`config.mk`:
```
export PLATFORM = asap7
export DESIGN_NAME = pipe_stage_reg_flat
export DESIGN_NICKNAME = d
export VERILOG_FILES = /design/src/rtl/pipe_stage_reg_pkg.sv /design/src/rtl/pipe_stage_reg_if.sv /design/src/rtl/pipe_stage_reg_stall_counter.sv /design/src/rtl/pipe_stage_reg.sv /design/src/flat_wrapper.sv
export SDC_FILE = /design/constraint.sdc
export NUM_CORES = 1
export LEC_CHECK = 0
export ABC_AREA = 1
export BUFFER_PORTS_ARGS = -buffer_cell BUFx3_ASAP7_75t_R
export CAP_MARGIN = 5
export CORE_MARGIN = 2
export CORE_UTILIZATION = 52
export CORNER = WC
export CTS_BUF_LIST = BUFx16f_ASAP7_75t_R
export CTS_CLUSTER_DIAMETER = 15
export CTS_CLUSTER_SIZE = 14
export DETAILED_ROUTE_END_ITERATION = 8
export PLACE_DENSITY = 0.78
export SYNTH_ARGS = -nofsm -noshare
export SYNTH_HDL_FRONTEND = slang
export SYNTH_SLANG_ARGS = --single-unit
```
`constraint.sdc`:
```
# times in ps, capacitances in fF
create_clock -name CLOCK -period 400 [get_ports CLOCK]
set_input_delay 80 -clock CLOCK [delete_from_list [all_inputs] [get_ports CLOCK]]
set_output_delay 80 -clock CLOCK [all_outputs]
set_load 2 [all_outputs]
```
`src/rtl/pipe_stage_reg_pkg.sv`:
```
// Shared definitions for flow-controlled pipeline stage registers:
// bundle widths, control-bit positions and the stage occupancy encoding.
package pipe_stage_reg_pkg;

  // Bundle widths of the EX/MEM boundary
  localparam int EX_MEM_CTRL_W = 5;
  localparam int EX_MEM_DATA_W = 128;

  // Bit positions inside the control bundle
  localparam int CTRL_REGWRITE = 0;
  localparam int CTRL_MEM2REG  = 1;
  localparam int CTRL_MEMWRITE = 2;
  localparam int CTRL_BRANCH   = 3;
  localparam int CTRL_ZERO     = 4;

  // Occupancy of a skid-buffered stage: main holds the older entry, skid the newer
  typedef enum logic [1:0] {
    ST_EMPTY = 2'd0,
    ST_FULL  = 2'd1,
    ST_SKID  = 2'd2
  } stage_state_e;

endpackage

```
`src/rtl/pipe_stage_reg_if.sv`:
```
// Valid/ready handshake bundle between two pipeline stages.
// master = the side that feeds Valid_In/Ready_In, slave = the stage register.
interface pipe_stage_reg_if #(
  parameter int CTRL_W = 5,
  parameter int DATA_W = 128
);
  logic              Valid_In;
  logic              Ready_Out;
  logic [CTRL_W-1:0] Ctrl_In;
  logic [DATA_W-1:0] Data_In;
  logic              Valid_Out;
  logic              Ready_In;
  logic [CTRL_W-1:0] Ctrl_Out;
  logic [DATA_W-1:0] Data_Out;

  modport master (
    output Valid_In, Ctrl_In, Data_In, Ready_In,
    input  Ready_Out, Valid_Out, Ctrl_Out, Data_Out
  );

  modport slave (
    input  Valid_In, Ctrl_In, Data_In, Ready_In,
    output Ready_Out, Valid_Out, Ctrl_Out, Data_Out
  );
endinterface

```
`src/rtl/pipe_stage_reg_stall_counter.sv`:
```
// Saturating counter of downstream-stall cycles; cleared only by reset.
module pipe_stage_reg_stall_counter #(
  parameter int STALL_W = 16
) (
  input  logic               CLOCK,
  input  logic               RESET_N,
  input  logic               inc,
  output logic [STALL_W-1:0] count
);
  localparam logic [STALL_W-1:0] CNT_MAX = {STALL_W{1'b1}};

  // Count stall cycles, sticking at the all-ones value
  always_ff @(posedge CLOCK or negedge RESET_N) begin
    if (!RESET_N) begin
      count <= {STALL_W{1'b0}};
    end else if (inc && (count != CNT_MAX)) begin
      count <= count + STALL_W'(1);
    end
  end
endmodule

```
`src/rtl/pipe_stage_reg.sv`:
```
// Flow-controlled pipeline stage register carrying a control and a data
// bundle. SKID=1 adds a second entry so Ready_Out can come from a flop
// without losing throughput; SKID=0 is a single entry with combinational
// Ready_Out. Flush empties the stage; Ctrl_Out is zero whenever no entry is
// valid so write enables are inert in bubbles.
module pipe_stage_reg
  import pipe_stage_reg_pkg::*;
#(
  parameter int CTRL_W  = EX_MEM_CTRL_W,
  parameter int DATA_W  = EX_MEM_DATA_W,
  parameter int SKID    = 1,
  parameter int STALL_W = 16
) (
  input  logic               CLOCK,
  input  logic               RESET_N,
  input  logic               Flush_In,
  pipe_stage_reg_if.slave    bus,
  output logic [STALL_W-1:0] StallCnt_Out
);

  logic              valid_r;
  logic              ready_s;
  logic [CTRL_W-1:0] main_ctrl_r;
  logic [DATA_W-1:0] main_data_r;
  logic              in_fire_s;
  logic              out_fire_s;
  logic              stall_s;

  assign in_fire_s  = bus.Valid_In & ready_s;
  assign out_fire_s = valid_r & bus.Ready_In;
  assign stall_s    = valid_r & ~bus.Ready_In;

  generate
    if (SKID != 0) begin : g_skid
      stage_state_e      state_r;
      logic              ready_r;
      logic [CTRL_W-1:0] skid_ctrl_r;
      logic [DATA_W-1:0] skid_data_r;

      assign ready_s = ready_r;

      // Two-entry occupancy FSM; main always holds the older entry
      always_ff @(posedge CLOCK or negedge RESET_N) begin
        if (!RESET_N) begin
          state_r     <= ST_EMPTY;
          valid_r     <= 1'b0;
          ready_r     <= 1'b1;
          main_ctrl_r <= {CTRL_W{1'b0}};
          main_data_r <= {DATA_W{1'b0}};
          skid_ctrl_r <= {CTRL_W{1'b0}};
          skid_data_r <= {DATA_W{1'b0}};
        end else if (Flush_In) begin
          // flush beats both transfers; any offered entry is dropped
          state_r     <= ST_EMPTY;
          valid_r     <= 1'b0;
          ready_r     <= 1'b1;
          main_ctrl_r <= {CTRL_W{1'b0}};
        end else begin
          case (state_r)
            ST_EMPTY: begin
              if (in_fire_s) begin
                state_r     <= ST_FULL;
                valid_r     <= 1'b1;
                main_ctrl_r <= bus.Ctrl_In;
                main_data_r <= bus.Data_In;
              end
            end
            ST_FULL: begin
              if (in_fire_s && out_fire_s) begin
                main_ctrl_r <= bus.Ctrl_In;
                main_data_r <= bus.Data_In;
              end else if (out_fire_s) begin
                state_r     <= ST_EMPTY;
                valid_r     <= 1'b0;
                main_ctrl_r <= {CTRL_W{1'b0}};
              end else if (in_fire_s) begin
                state_r     <= ST_SKID;
                ready_r     <= 1'b0;
                skid_ctrl_r <= bus.Ctrl_In;
                skid_data_r <= bus.Data_In;
              end
            end
            ST_SKID: begin
              if (out_fire_s) begin
                state_r     <= ST_FULL;
                ready_r     <= 1'b1;
                main_ctrl_r <= skid_ctrl_r;
                main_data_r <= skid_data_r;
              end
            end
            default: begin
              state_r     <= ST_EMPTY;
              valid_r     <= 1'b0;
              ready_r     <= 1'b1;
              main_ctrl_r <= {CTRL_W{1'b0}};
            end
          endcase
        end
      end
    end else begin : g_single
      assign ready_s = ~valid_r | bus.Ready_In;

      // Single entry: load on accept, empty on departure without refill
      always_ff @(posedge CLOCK or negedge RESET_N) begin
        if (!RESET_N) begin
          valid_r     <= 1'b0;
          main_ctrl_r <= {CTRL_W{1'b0}};
          main_data_r <= {DATA_W{1'b0}};
        end else if (Flush_In) begin
          valid_r     <= 1'b0;
          main_ctrl_r <= {CTRL_W{1'b0}};
        end else if (in_fire_s) begin
          valid_r     <= 1'b1;
          main_ctrl_r <= bus.Ctrl_In;
          main_data_r <= bus.Data_In;
        end else if (out_fire_s) begin
          valid_r     <= 1'b0;
          main_ctrl_r <= {CTRL_W{1'b0}};
        end
      end
    end
  endgenerate

  assign bus.Ready_Out = ready_s;
  assign bus.Valid_Out = valid_r;
  assign bus.Ctrl_Out  = main_ctrl_r;
  assign bus.Data_Out  = main_data_r;

  pipe_stage_reg_stall_counter #(
    .STALL_W (STALL_W)
  ) u_stall_counter (
    .CLOCK   (CLOCK),
    .RESET_N (RESET_N),
    .inc     (stall_s),
    .count   (StallCnt_Out)
  );

endmodule

```
`src/flat_wrapper.sv`:
```
// flat-port wrapper written by rule: the top's interface ports become plain ports
module pipe_stage_reg_flat import pipe_stage_reg_pkg::*;
#(
  parameter int CTRL_W  = EX_MEM_CTRL_W,
  parameter int DATA_W  = EX_MEM_DATA_W,
  parameter int SKID    = 1,
  parameter int STALL_W = 16
)
  (CLOCK, RESET_N, Flush_In, StallCnt_Out, bus_Valid_In, bus_Ctrl_In, bus_Data_In, bus_Ready_In, bus_Ready_Out, bus_Valid_Out, bus_Ctrl_Out, bus_Data_Out);
  pipe_stage_reg_if #(.CTRL_W(CTRL_W), .DATA_W(DATA_W)) bus_i ();
  input  logic CLOCK;
  input  logic RESET_N;
  input  logic Flush_In;
  output logic [STALL_W-1:0] StallCnt_Out;
  input wire logic [$bits(bus_i.Valid_In)-1:0] bus_Valid_In;
  input wire logic [$bits(bus_i.Ctrl_In)-1:0] bus_Ctrl_In;
  input wire logic [$bits(bus_i.Data_In)-1:0] bus_Data_In;
  input wire logic [$bits(bus_i.Ready_In)-1:0] bus_Ready_In;
  output wire logic [$bits(bus_i.Ready_Out)-1:0] bus_Ready_Out;
  output wire logic [$bits(bus_i.Valid_Out)-1:0] bus_Valid_Out;
  output wire logic [$bits(bus_i.Ctrl_Out)-1:0] bus_Ctrl_Out;
  output wire logic [$bits(bus_i.Data_Out)-1:0] bus_Data_Out;
  assign bus_i.Valid_In = bus_Valid_In;
  assign bus_i.Ctrl_In = bus_Ctrl_In;
  assign bus_i.Data_In = bus_Data_In;
  assign bus_i.Ready_In = bus_Ready_In;
  assign bus_Ready_Out = bus_i.Ready_Out;
  assign bus_Valid_Out = bus_i.Valid_Out;
  assign bus_Ctrl_Out = bus_i.Ctrl_Out;
  assign bus_Data_Out = bus_i.Data_Out;
  pipe_stage_reg #(.CTRL_W(CTRL_W), .DATA_W(DATA_W), .SKID(SKID), .STALL_W(STALL_W)) u_core (.CLOCK(CLOCK), .RESET_N(RESET_N), .Flush_In(Flush_In), .bus(bus_i), .StallCnt_Out(StallCnt_Out));
endmodule
```
==> results by group, run 1 <==
CTS
  • Clk slew on worst S/H paths: 17 ps
  • Clock Latency Late Sink: 104 ps
  • Total clock sinks: 286
  • Root cell of the clock tree: BUFx16f
  • CTS tree: done
  • Inserted Clock Buffers: 24
  • CTS HTree Levels: 1
  • Max clock buf depth: 3

Worst hold path
  • Tightest Hold Check Type: input port to async pin

Drt
  • DR pass1 iterations: 4
  • DRT antenna net count: 0
  • Via Count: 14800
  • Initial DRC count: 449
  • Vias per inst: 6.42
  • Drt wl/cell: 2.01 um
  • Final WL: 4630 um
  • Drt drc: 0

Worst setup path
  • Worst path cell trace: BUFx3 -> AND3x2 -> NAND2x2 -> BUFx6f -> NAND2x1 -> OA21x2
  • Slowest cell delay on critical path: 108 ps
  • CP max-delay cell: DFFASRHQNx1
  • Crit path kind: flop to flop
  • Crit Path Max Fanout: 44
  • Critical path startpoint category: flop
  • CP endpoint kind: flop
  • Req. time, crit path: 468 ps
  • WP data arrival: 478 ps

Timing
  • Setup ws final: -9.68 ps
  • Slew @ Worst Pin: 159 ps
  • Final Critical Period: 410 ps
  • Max transition margin: 50.3%
  • Hold Vio Cnt, Final: 0
  • Setup TNS: -281 ps
  • Final number of setup-violating endpoints: 91
  • RSZ-0062 raised after global routing: true
  • Fmax: 2440 MHz
  • Period utilization: 102%
  • Final Max Tran Viols: 0
  • Setup Skew: 10.3 ps

Power
  • Clock power share: 18.4%
  • Combinational Power Share: 42.0%
  • Pwr/cell area: 11600 mW/mm^2
  • Net Switching: 1.02 mW
  • Int Pwr: 2.08 mW
  • Static leakage: 2770 nW
  • Sequential Power Share: 39.6%
  • PnR Total Power: 3.10 mW
  • Switching Fraction: 32.8%
  • Maximum VDD drop: 4.99 mV

Synthesis
  • #FFs+latches synth: 286
  • Asr flop ratio synth: 100%
  • Mapped Area: 211 um^2
  • Syn avg cell area: 0.137 um^2
  • Post-Synthesis Cells: 1538
  • Sequential area share after synthesis: 51.4%
  • Most frequent cell after synthesis: NOR2x1
  • Post-synth top cells: 334 x NOR2x1, 321 x AO21x1, 286 x DFFASRHQNx1
  • Yosys warns: 1
  • Area leader, netlist: DFFASRHQNx1
  • Largest cells by area after synthesis: DFFASRHQNx1 51%, NOR2x1 14%, AO21x1 13%
  • Yosys top cell area share: 51.4%
  • Post-synth cell types: 25
  • Dominant synthesized flop cell: DFFASRHQNx1

Placement
  • IO buf count: 288
  • Routability cong.: 0.562
  • Post-DP HPWL: 3550 um
  • Setup WS pre-CTS: -9.20 ps
  • Placed Cells: 2268

Global route
  • Largest net degree at the start of global routing: 72
  • Vias in the first global route: 13600
  • Global-route total usage across every layer: 9.22%
  • GRT overflow: 0
  • First-pass GRT wire length: 7110 um

Final layout
  • Finished Core Util: 67.6%
  • Layout cell share with drive strength beyond 1: 24.9%
  • Antenna fix cells: 0
  • Fin nets: 2300
  • Layout area overhead: 26.6%
  • Cell Count, Final, Fillers Out: 2308

Floorplanning
  • Core Region: 395 um^2
  • Die Y: 24.1 um
  • Initial Utilization: 53.4%
  • Die ar.: 583 um^2
  • I/O pins: 289
  • Die width: 24.1 um
  • Row count: 73

Run
  • Max Cap Violations: 0

Status
  • Failing checks: negative setup slack
  • Status: finished with violations
-- path summary, 6_finish.rpt --
path | from | end | slack (ps) | cells after the start
setup / recovery | u_core.g_skid.state_r[1] | u_core.g_skid.skid_data_r[15] | -10 | 6
hold / removal | RESET_N | u_core.bus.Data_Out[42] | 5 | 2
setup reg to reg | u_core.g_skid.state_r[1] | u_core.g_skid.skid_data_r[15] | -10 | 6
hold reg to reg | u_core.u_stall_counter.count[15] | u_core.u_stall_counter.count[15] | 97 | 2
max in group asynchronous | RESET_N | u_core.bus.Data_Out[49] | 226 | 3
min in group CLOCK | bus_Data_In[115] | u_core.g_skid.skid_data_r[115] | 12 | 2
-- per-stage QoR --
stage               hold slack, ps  area, um^2
floorplan                     37.2         223
global placement              96.3         255
detailed placement            98.2         255
CTS                           4.35         264
global route                  5.76         267
finish                        5.27         267
-- routing by layer --
metal | GRT usage (%) | routed length (um) | vias to the layer above
M1 | - | - | 5673
M2 | 19.3 | 1510 | 7993
M3 | 18.6 | 2220 | 941
M4 | 4.34 | 647 | 215
M5 | 3.13 | 251 | 0
M6 | 0 | 0 | 0
M7 | 0 | 0 | -
-- placed cells by master, fill, tap and decap left out, types with 2 or more instances in the layout --
cell type,Yosys,final
NOR2x1,334,333
AO21x1,321,321
BUFx3,29,302
DFFASRHQNx1,286,286
TIEHIx1,1,286
INVx1,261,260
NAND2x1,94,93
OA21x2,81,81
BUFx2,38,46
BUFx6f,21,32
BUFx16f,0,25
BUFx12f,0,14
OAI21x1,12,12
AND3x1,11,10
XOR2x2,8,8
AND2x2,7,7
AOI21x1,7,7
NAND3x1,5,5
AOI22x1,5,5
INVx2,3,4
NAND2x2,3,4
NOR3x1,4,4
BUFx4f,2,4
NOR2x2,2,3
BUFx5,0,3
BUFx12,0,2
-- power by group through the flow --
stage / sequential (mW) / clock [mW] / combinational, mW
global placement: 1.23 / 0 / 1.27
floorplan: 1.22 / 0 / 0.894
CTS: 1.23 / 0.575 / 1.30
global route: 1.25 / 0.598 / 1.37
finish: 1.23 / 0.571 / 1.30
detailed placement: 1.24 / 0 / 1.28
-- final cells by class --
cell class / instances / area (um^2)
Fill cell: 2040 / 128
Timing Repair Buffer: 403 / 39.4
Multi-Input combinational cell: 896 / 82.3
Clock buffer: 25 / 8.02
Clock inverter: 1 / 0.321
Tap cell: 146 / 4.26
Inverter: 265 / 11.7
Tie cell: 286 / 12.5
Sequential cell: 286 / 108
-- kinds of logic after synthesis --
| family | Yosys count | synth area share [%] |
|---|---|---|
| simple gates | 460 | 19.5 |
| buf+inv | 355 | 9.61 |
| xor+xnor | 8 | 0.608 |
| compound gates | 428 | 18.8 |
| flops | 286 | 51.4 |
| other cells | 1 | 0.0207 |
-- sequential cells by signal, indices dropped and copies added, names as in the netlist --
register / flops
u_core.bus.Ctrl_Out: 5
u_core.bus.Data_Out: 128
u_core.bus.Ready_Out: 1
u_core.bus.Valid_Out: 1
u_core.g_skid.skid_ctrl_r: 5
u_core.g_skid.skid_data_r: 128
u_core.g_skid.state_r: 2
u_core.u_stall_counter.count: 16
-- timing repair --
item	in CTS	in global routing
hold buffers	1	0
setup buffers	4	5
resized for setup	12	31
gates cloned	0	4
hold endpoints to repair	60	0
setup endpoints to repair	128	248
-- worst max-delay path: cells and delay by family (launching register included) --
kind / cells / cell delay, ps
AND/OR/NAND/NOR: 3 / 114
buffers and inverters: 2 / 101
AO/OA/AOI/OAI: 1 / 36
flip-flops: 1 / 108
Power figures use the tool's default switching activity.
==> run 2: changes to the inputs <==
CTS_CLUSTER_SIZE = 25   (was 14)
SKIP_LAST_GASP = 1   (was not set)
==> run 2 against run 1 <==
The flow still finishes with violations (negative setup slack). Die area unchanged. Sequential power about the same. Routed wire length increased by 4.5%. Final cell count increased by 1.0%. Worst setup slack got worse by 3.4 ps. Clock-buffer cell count decreased by 10. Largest power group unchanged.
==> results by group, run 2 (synthesis gave the netlist of run 1 again) <==
Final layout
  • Fillers: 2004
  • Layout area overhead: 29.7%
  • Fin nets: 2324
  • Cell Count, Final, Fillers Out: 2332
  • Layout cell share with drive strength beyond 1: 27.4%
  • Commonest non-fill, non-tap cell in the layout: AO21x1
  • Commonest non-fill, non-tap cells in the layout: 321 x AO21x1, 301 x BUFx3, 299 x NOR2x1, 286 x DFFASRHQNx1, 286 x TIEHIx1
  • Post-route cell area: 273 um^2
  • Antenna fix cells: 0

Timing
  • Setup TNS: -1080 ps
  • Setup ws final: -13.1 ps
  • Final Max Tran Viols: 0
  • Slew @ Worst Pin: 180 ps
  • Setup Skew: 8.57 ps
  • Fmax: 2420 MHz
  • Final Critical Period: 413 ps
  • Period utilization: 103%
  • Hold Vio Cnt, Final: 0
  • Max transition margin: 43.9%
  • Final number of setup-violating endpoints: 186
  • RSZ-0062 raised after global routing: true

Drt
  • DRT antenna net count: 0
  • Vias per inst: 6.49
  • Final WL: 4840 um
  • DR pass1 iterations: 4
  • Via Count: 15100
  • Drt wl/cell: 2.07 um
  • Drt drc: 0
  • Initial DRC count: 418

CTS
  • Total clock sinks: 286
  • Inserted Clock Buffers: 15
  • Clk slew on worst S/H paths: 25 ps
  • Root cell of the clock tree: BUFx16f
  • CTS tree: done
  • Clock Latency Late Sink: 96 ps
  • Max clock buf depth: 3
  • CTS HTree Levels: 1

Power
  • Pwr/cell area: 11100 mW/mm^2
  • Combinational Power Share: 45.7%
  • Maximum VDD drop: 4.22 mV
  • Clock power share: 13.9%
  • PnR Total Power: 3.04 mW
  • Static leakage: 3010 nW
  • Int Pwr: 2.01 mW
  • Net Switching: 1.03 mW
  • Switching Fraction: 33.8%
  • Sequential Power Share: 40.4%

Worst hold path
  • Tightest Hold Check Type: input port to async pin

Floorplanning
  • Row count: 73
  • Core Region: 395 um^2
  • I/O pins: 289
  • Die Y: 24.1 um
  • Initial Utilization: 53.4%
  • Die width: 24.1 um
  • Die ar.: 583 um^2

Placement
  • IO buf count: 288
  • Post-DP HPWL: 3550 um
  • Setup WS pre-CTS: -9.20 ps
  • Placed Cells: 2268
  • Placed cell areas: 255 um^2
  • Routability cong.: 0.562

Status
  • Failing checks: negative setup slack
  • Status: finished with violations

Worst setup path
  • Reg-to-reg setup timing slack: -13 ps
  • Req. time, crit path: 465 ps
  • Crit Path Max Fanout: 6
  • CP endpoint kind: flop
  • Slowest cell delay on critical path: 107 ps
  • WP data arrival: 478 ps
  • Largest delay share family, worst path: buffers and inverters
  • Worst path bufs/invs: 4
  • Worst path cell trace: BUFx3 -> NOR2x2 -> BUFx6f -> BUFx12f -> BUFx4f -> NOR2x1 -> AO21x1 -> NOR2x1 -> AO21x1
  • CP max-delay cell: DFFASRHQNx1
  • Crit path kind: flop to flop
  • Critical path startpoint category: flop

Global route
  • Vias in the first global route: 13500
  • GRT overflow: 0
  • First-pass GRT wire length: 7060 um
  • Global-route total usage across every layer: 9.13%
  • Largest net degree at the start of global routing: 72

Run
  • Max Cap Violations: 0
## run 2: changes by cell type in the layout (fill, tap and decap cells not counted), sizes merged
cell	change
BUF	+23
INV	+1
## run 2: metal layers
metal	wire length, um	share of wire [%]	vias up	global-route usage (%)
M1	-	-	5721	-
M2	1560	32	8201	19.3
M3	2360	49	1012	18.5
M4	681	14	208	4.32
M5	235	4.9	0	2.76
M6	0	0	0	0
M7	0	0	-	0
## run 2: worst paths after layout
kind / startpoint / endpoint / cells past startpoint
min: RESET_N / u_core.bus.Data_Out[42] / 2
max in group asynchronous: RESET_N / u_core.bus.Data_Out[49] / 3
min in group CLOCK: bus_Data_In[115] / u_core.g_skid.skid_data_r[115] / 2
max reg2reg: u_core.g_skid.state_r[1] / u_core.bus.Data_Out[4] / 9
min reg2reg: u_core.u_stall_counter.count[15] / u_core.u_stall_counter.count[15] / 2
max: u_core.g_skid.state_r[1] / u_core.bus.Data_Out[4] / 9
## run 2: cell type report
type	instances	area (um^2)	share of cell area (%)
Sequential cell	286	108	39.7
Multi-Input combinational cell	896	84.4	30.9
Timing Repair Buffer	436	47.0	17.2
Tie cell	286	12.5	4.58
Inverter	265	11.7	4.28
Clock buffer	15	4.81	1.76
Tap cell	146	4.26	1.56
Clock inverter	2	0.408	0.149
## run 2: through the flow
step	hold slack, ps	utilization [%]
final	13.5	69.2
after global routing	6.54	69.2
after CTS	13.2	66.2
after detailed placement	98.2	64.6
after global placement	96.3	64.6
after floorplan	37.2	-
## run 2: repair_timing
item,in CTS,in global routing
cloned,0,25
endpoints found under the hold margin,29,0
hold buffers,1,0
gates resized for setup,10,151
pin swaps,0,9
setup endpoints to repair,110,238
setup buffers,5,16
## run 2: power by group through the flow
stage,Combinational [mW],Clock (mW),Sequential [mW]
after global placement,1.27,0,1.23
after global routing,1.46,0.445,1.24
after CTS,1.30,0.426,1.23
after floorplan,0.894,0,1.22
after detailed placement,1.28,0,1.24
final,1.39,0.422,1.23
==> run 3: changes to the inputs <==
CORE_UTILIZATION = 40   (was 52)
PLACE_DENSITY = 0.62   (was 0.78)
SYNTH_HIERARCHICAL = 1   (was not set)
SYNTH_MINIMUM_KEEP_SIZE = 0   (was not set)
==> run 3 against run 2 <==
The flow still finishes with violations (negative setup slack). Flip-flop and latch count unchanged. Global-route usage down 1.2 points. Clock skew rose by 3.2 ps. Largest cell class is now multi-input combinational cells. Largest power group unchanged. Highest routed layer unchanged.
==> results by group, run 3 <==
Status
  • Status: finished with violations
  • Failing checks: negative setup slack

Timing
  • Hold Vio Cnt, Final: 0
  • Setup TNS: -2333 ps
  • Period utilization: 105%
  • Slew @ Worst Pin: 197 ps
  • Setup Skew: 11.8 ps
  • Fmax: 2380 MHz
  • Final Max Tran Viols: 0
  • Max transition margin: 38.3%
  • RSZ-0062 raised after global routing: true
  • Final number of setup-violating endpoints: 253
  • Final Critical Period: 420 ps
  • Setup ws final: -19.6 ps

CTS
  • Max clock buf depth: 3
  • CTS HTree Levels: 1
  • Total clock sinks: 286
  • Clock Latency Late Sink: 102 ps
  • Root cell of the clock tree: BUFx16f
  • CTS tree: done
  • Inserted Clock Buffers: 15
  • Clk slew on worst S/H paths: 25 ps

Synthesis
  • Post-synth top cells: 286 x DFFASRHQNx1, 215 x NOR2x1, 209 x NOR2x2
  • Post-synth cell types: 28
  • Yosys top cell area share: 44.8%
  • Yosys warns: 34
  • Most frequent cell after synthesis: DFFASRHQNx1
  • Largest cells by area after synthesis: DFFASRHQNx1 45%, NOR2x2 13%, NOR2x1 7.8%
  • Main combinational cell family by area after synthesis: simple AND/OR/NAND/NOR gates
  • Complex-gate fraction of the synthesized area: 19.1%
  • Xor-xnor portion of the synthesized cell area: 0.861%
  • Dominant synthesized flop cell: DFFASRHQNx1
  • Sequential area share after synthesis: 44.8%
  • Post-Synthesis Cells: 1609
  • #FFs+latches synth: 286
  • Mapped Area: 242 um^2
  • Post-synthesis simple-gate area fraction: 27.4%
  • Syn avg cell area: 0.150 um^2
  • Area leader, netlist: DFFASRHQNx1
  • Post-synthesis adder-cell area fraction: 0%
  • Asr flop ratio synth: 100%

Drt
  • Final WL: 5620 um
  • DRT antenna net count: 0
  • Drt wl/cell: 2.27 um
  • Initial DRC count: 283
  • DR pass1 iterations: 4
  • Drt drc: 0
  • Vias per inst: 6.50
  • Via Count: 16100

Final layout
  • Commonest non-fill, non-tap cell in the layout: BUFx3
  • Commonest non-fill, non-tap cells in the layout: 310 x BUFx3, 286 x DFFASRHQNx1, 286 x TIEHIx1, 212 x NOR2x1, 212 x NOR2x2
  • Finished Core Util: 52.5%
  • Antenna fix cells: 0
  • Layout area overhead: 29.3%
  • Fin nets: 2431
  • Post-route cell area: 313 um^2
  • Layout cell share with drive strength beyond 1: 35.0%

Worst setup path
  • Req. time, crit path: 470 ps
  • Slowest cell delay on critical path: 118 ps
  • WP depth: 8
  • Worst path cell trace: INVx6 -> NOR2x2 -> AO21x2 -> OAI21x1 -> BUFx6f -> BUFx4 -> NOR2x2 -> NOR2x2
  • Reg2reg path depth: 8
  • CP max-delay cell: DFFASRHQNx1
  • CP endpoint kind: flop
  • Most frequent cell on the critical path: NOR2x2
  • Largest delay share family, worst path: buffers and inverters
  • Critical path startpoint category: flop
  • Crit path kind: flop to flop
  • WP data arrival: 490 ps
  • Crit Path Max Fanout: 6
  • Worst path bufs/invs: 3

Worst hold path
  • Tightest Hold Check Type: input port to async pin

Placement
  • Placed cell areas: 289 um^2
  • Routability cong.: 0.544
  • IO buf count: 288
  • Post-DP HPWL: 4170 um

Floorplanning
  • Die ar.: 818 um^2
  • Initial Utilization: 40.6%
  • Row count: 90
  • I/O pins: 289
  • Die width: 28.6 um
  • Die Y: 28.6 um
  • Core Region: 596 um^2

Power
  • PnR Total Power: 3.63 mW
  • Static leakage: 3640 nW
  • Maximum VDD drop: 5.17 mV
  • Pwr/cell area: 11600 mW/mm^2

Global route
  • Vias in the first global route: 15000
  • Global-route total usage across every layer: 7.93%
  • First-pass GRT wire length: 8470 um
  • GRT overflow: 0
  • Largest net degree at the start of global routing: 66

Run
  • Max Cap Violations: 0
## run 3: changes by cell type after synthesis, moves of 10 or more
cell / before / now
AO21x1: 321 / 132
OA21x2: 81 / 2
NOR2x2: 2 / 209
BUFx4f: 2 / 12
OAI21x1: 12 / 155
BUFx12f: 0 / 13
NAND2x1: 94 / 164
NOR2x1: 334 / 215
BUFx6f: 21 / 3
INVx1: 261 / 160
AOI21x1: 7 / 140
## run 3: where the power goes
group | switching [mW] | internal, mW
registers | 0.194 | 1.15
clock network | 0.228 | 0.208
logic | 1.01 | 0.835
total | 1.43 | 2.20
## run 3: stage by stage
stage               cells  worst slack, ps  hold WS [ps]
floorplan            1893            -5.90          37.2
finish               2474            -19.6          1.36
detailed placement   2396            -22.3          85.0
global route         2474            -32.7         -1.45
global placement     2396            -23.4          84.3
CTS                  2447            -17.9         0.117
## run 3: layout make-up
class	instances	area [um^2]
repair buffers	486	55.5
flip-flops and latches	286	108
well taps	180	5.25
tie cells	286	12.5
inverters	168	7.60
fillers	3026	283
clock inverters	3	0.539
multi-input cells	1050	118
clock buffers	15	4.81
## run 3: path summary, 6_finish.rpt
| check | startpoint | endpoint | slack (ps) |
|---|---|---|---|
| min in group CLOCK | bus_Data_In[28] | u_core/g_skid.skid_data_r[28] | 7 |
| min reg2reg | u_core/g_skid.skid_data_r[0] | u_core/g_skid.skid_data_r[0] | 84 |
| min | RESET_N | u_core/bus.Data_Out[72] | 1 |
| max in group asynchronous | RESET_N | u_core/bus.Data_Out[67] | 196 |
| max reg2reg | u_core/g_skid.state_r[1] | u_core/bus.Data_Out[97] | -20 |
| max | u_core/g_skid.state_r[1] | u_core/bus.Data_Out[97] | -20 |
## run 3: cells by family (layout without fill, tap and decap cells)
logic type,Yosys count,in the layout
compound gates,430,430
other cells,2,286
buf+inv,271,672
xor+xnor,13,13
flops,286,286
simple gates,607,607
## run 3: what timing repair did
item / in CTS / in global routing
hold endpoints to repair: 57 / 1
pin swaps: 5 / 7
hold buffers: 7 / 1
setup buffers: 16 / 6
endpoints found under the setup margin: 269 / 276
gates cloned: 10 / 21
resized for setup: 64 / 170
## run 3: routing by layer
| metal | up-vias | global-route usage [%] | wire [um] |
|---|---|---|---|
| M1 | 6077 | - | - |
| M2 | 9078 | 18.0 | 2140 |
| M3 | 738 | 16.3 | 2810 |
| M4 | 187 | 2.43 | 458 |
| M5 | 0 | 1.92 | 208 |
| M6 | 0 | 0 | 0 |
| M7 | - | 0 | 0 |
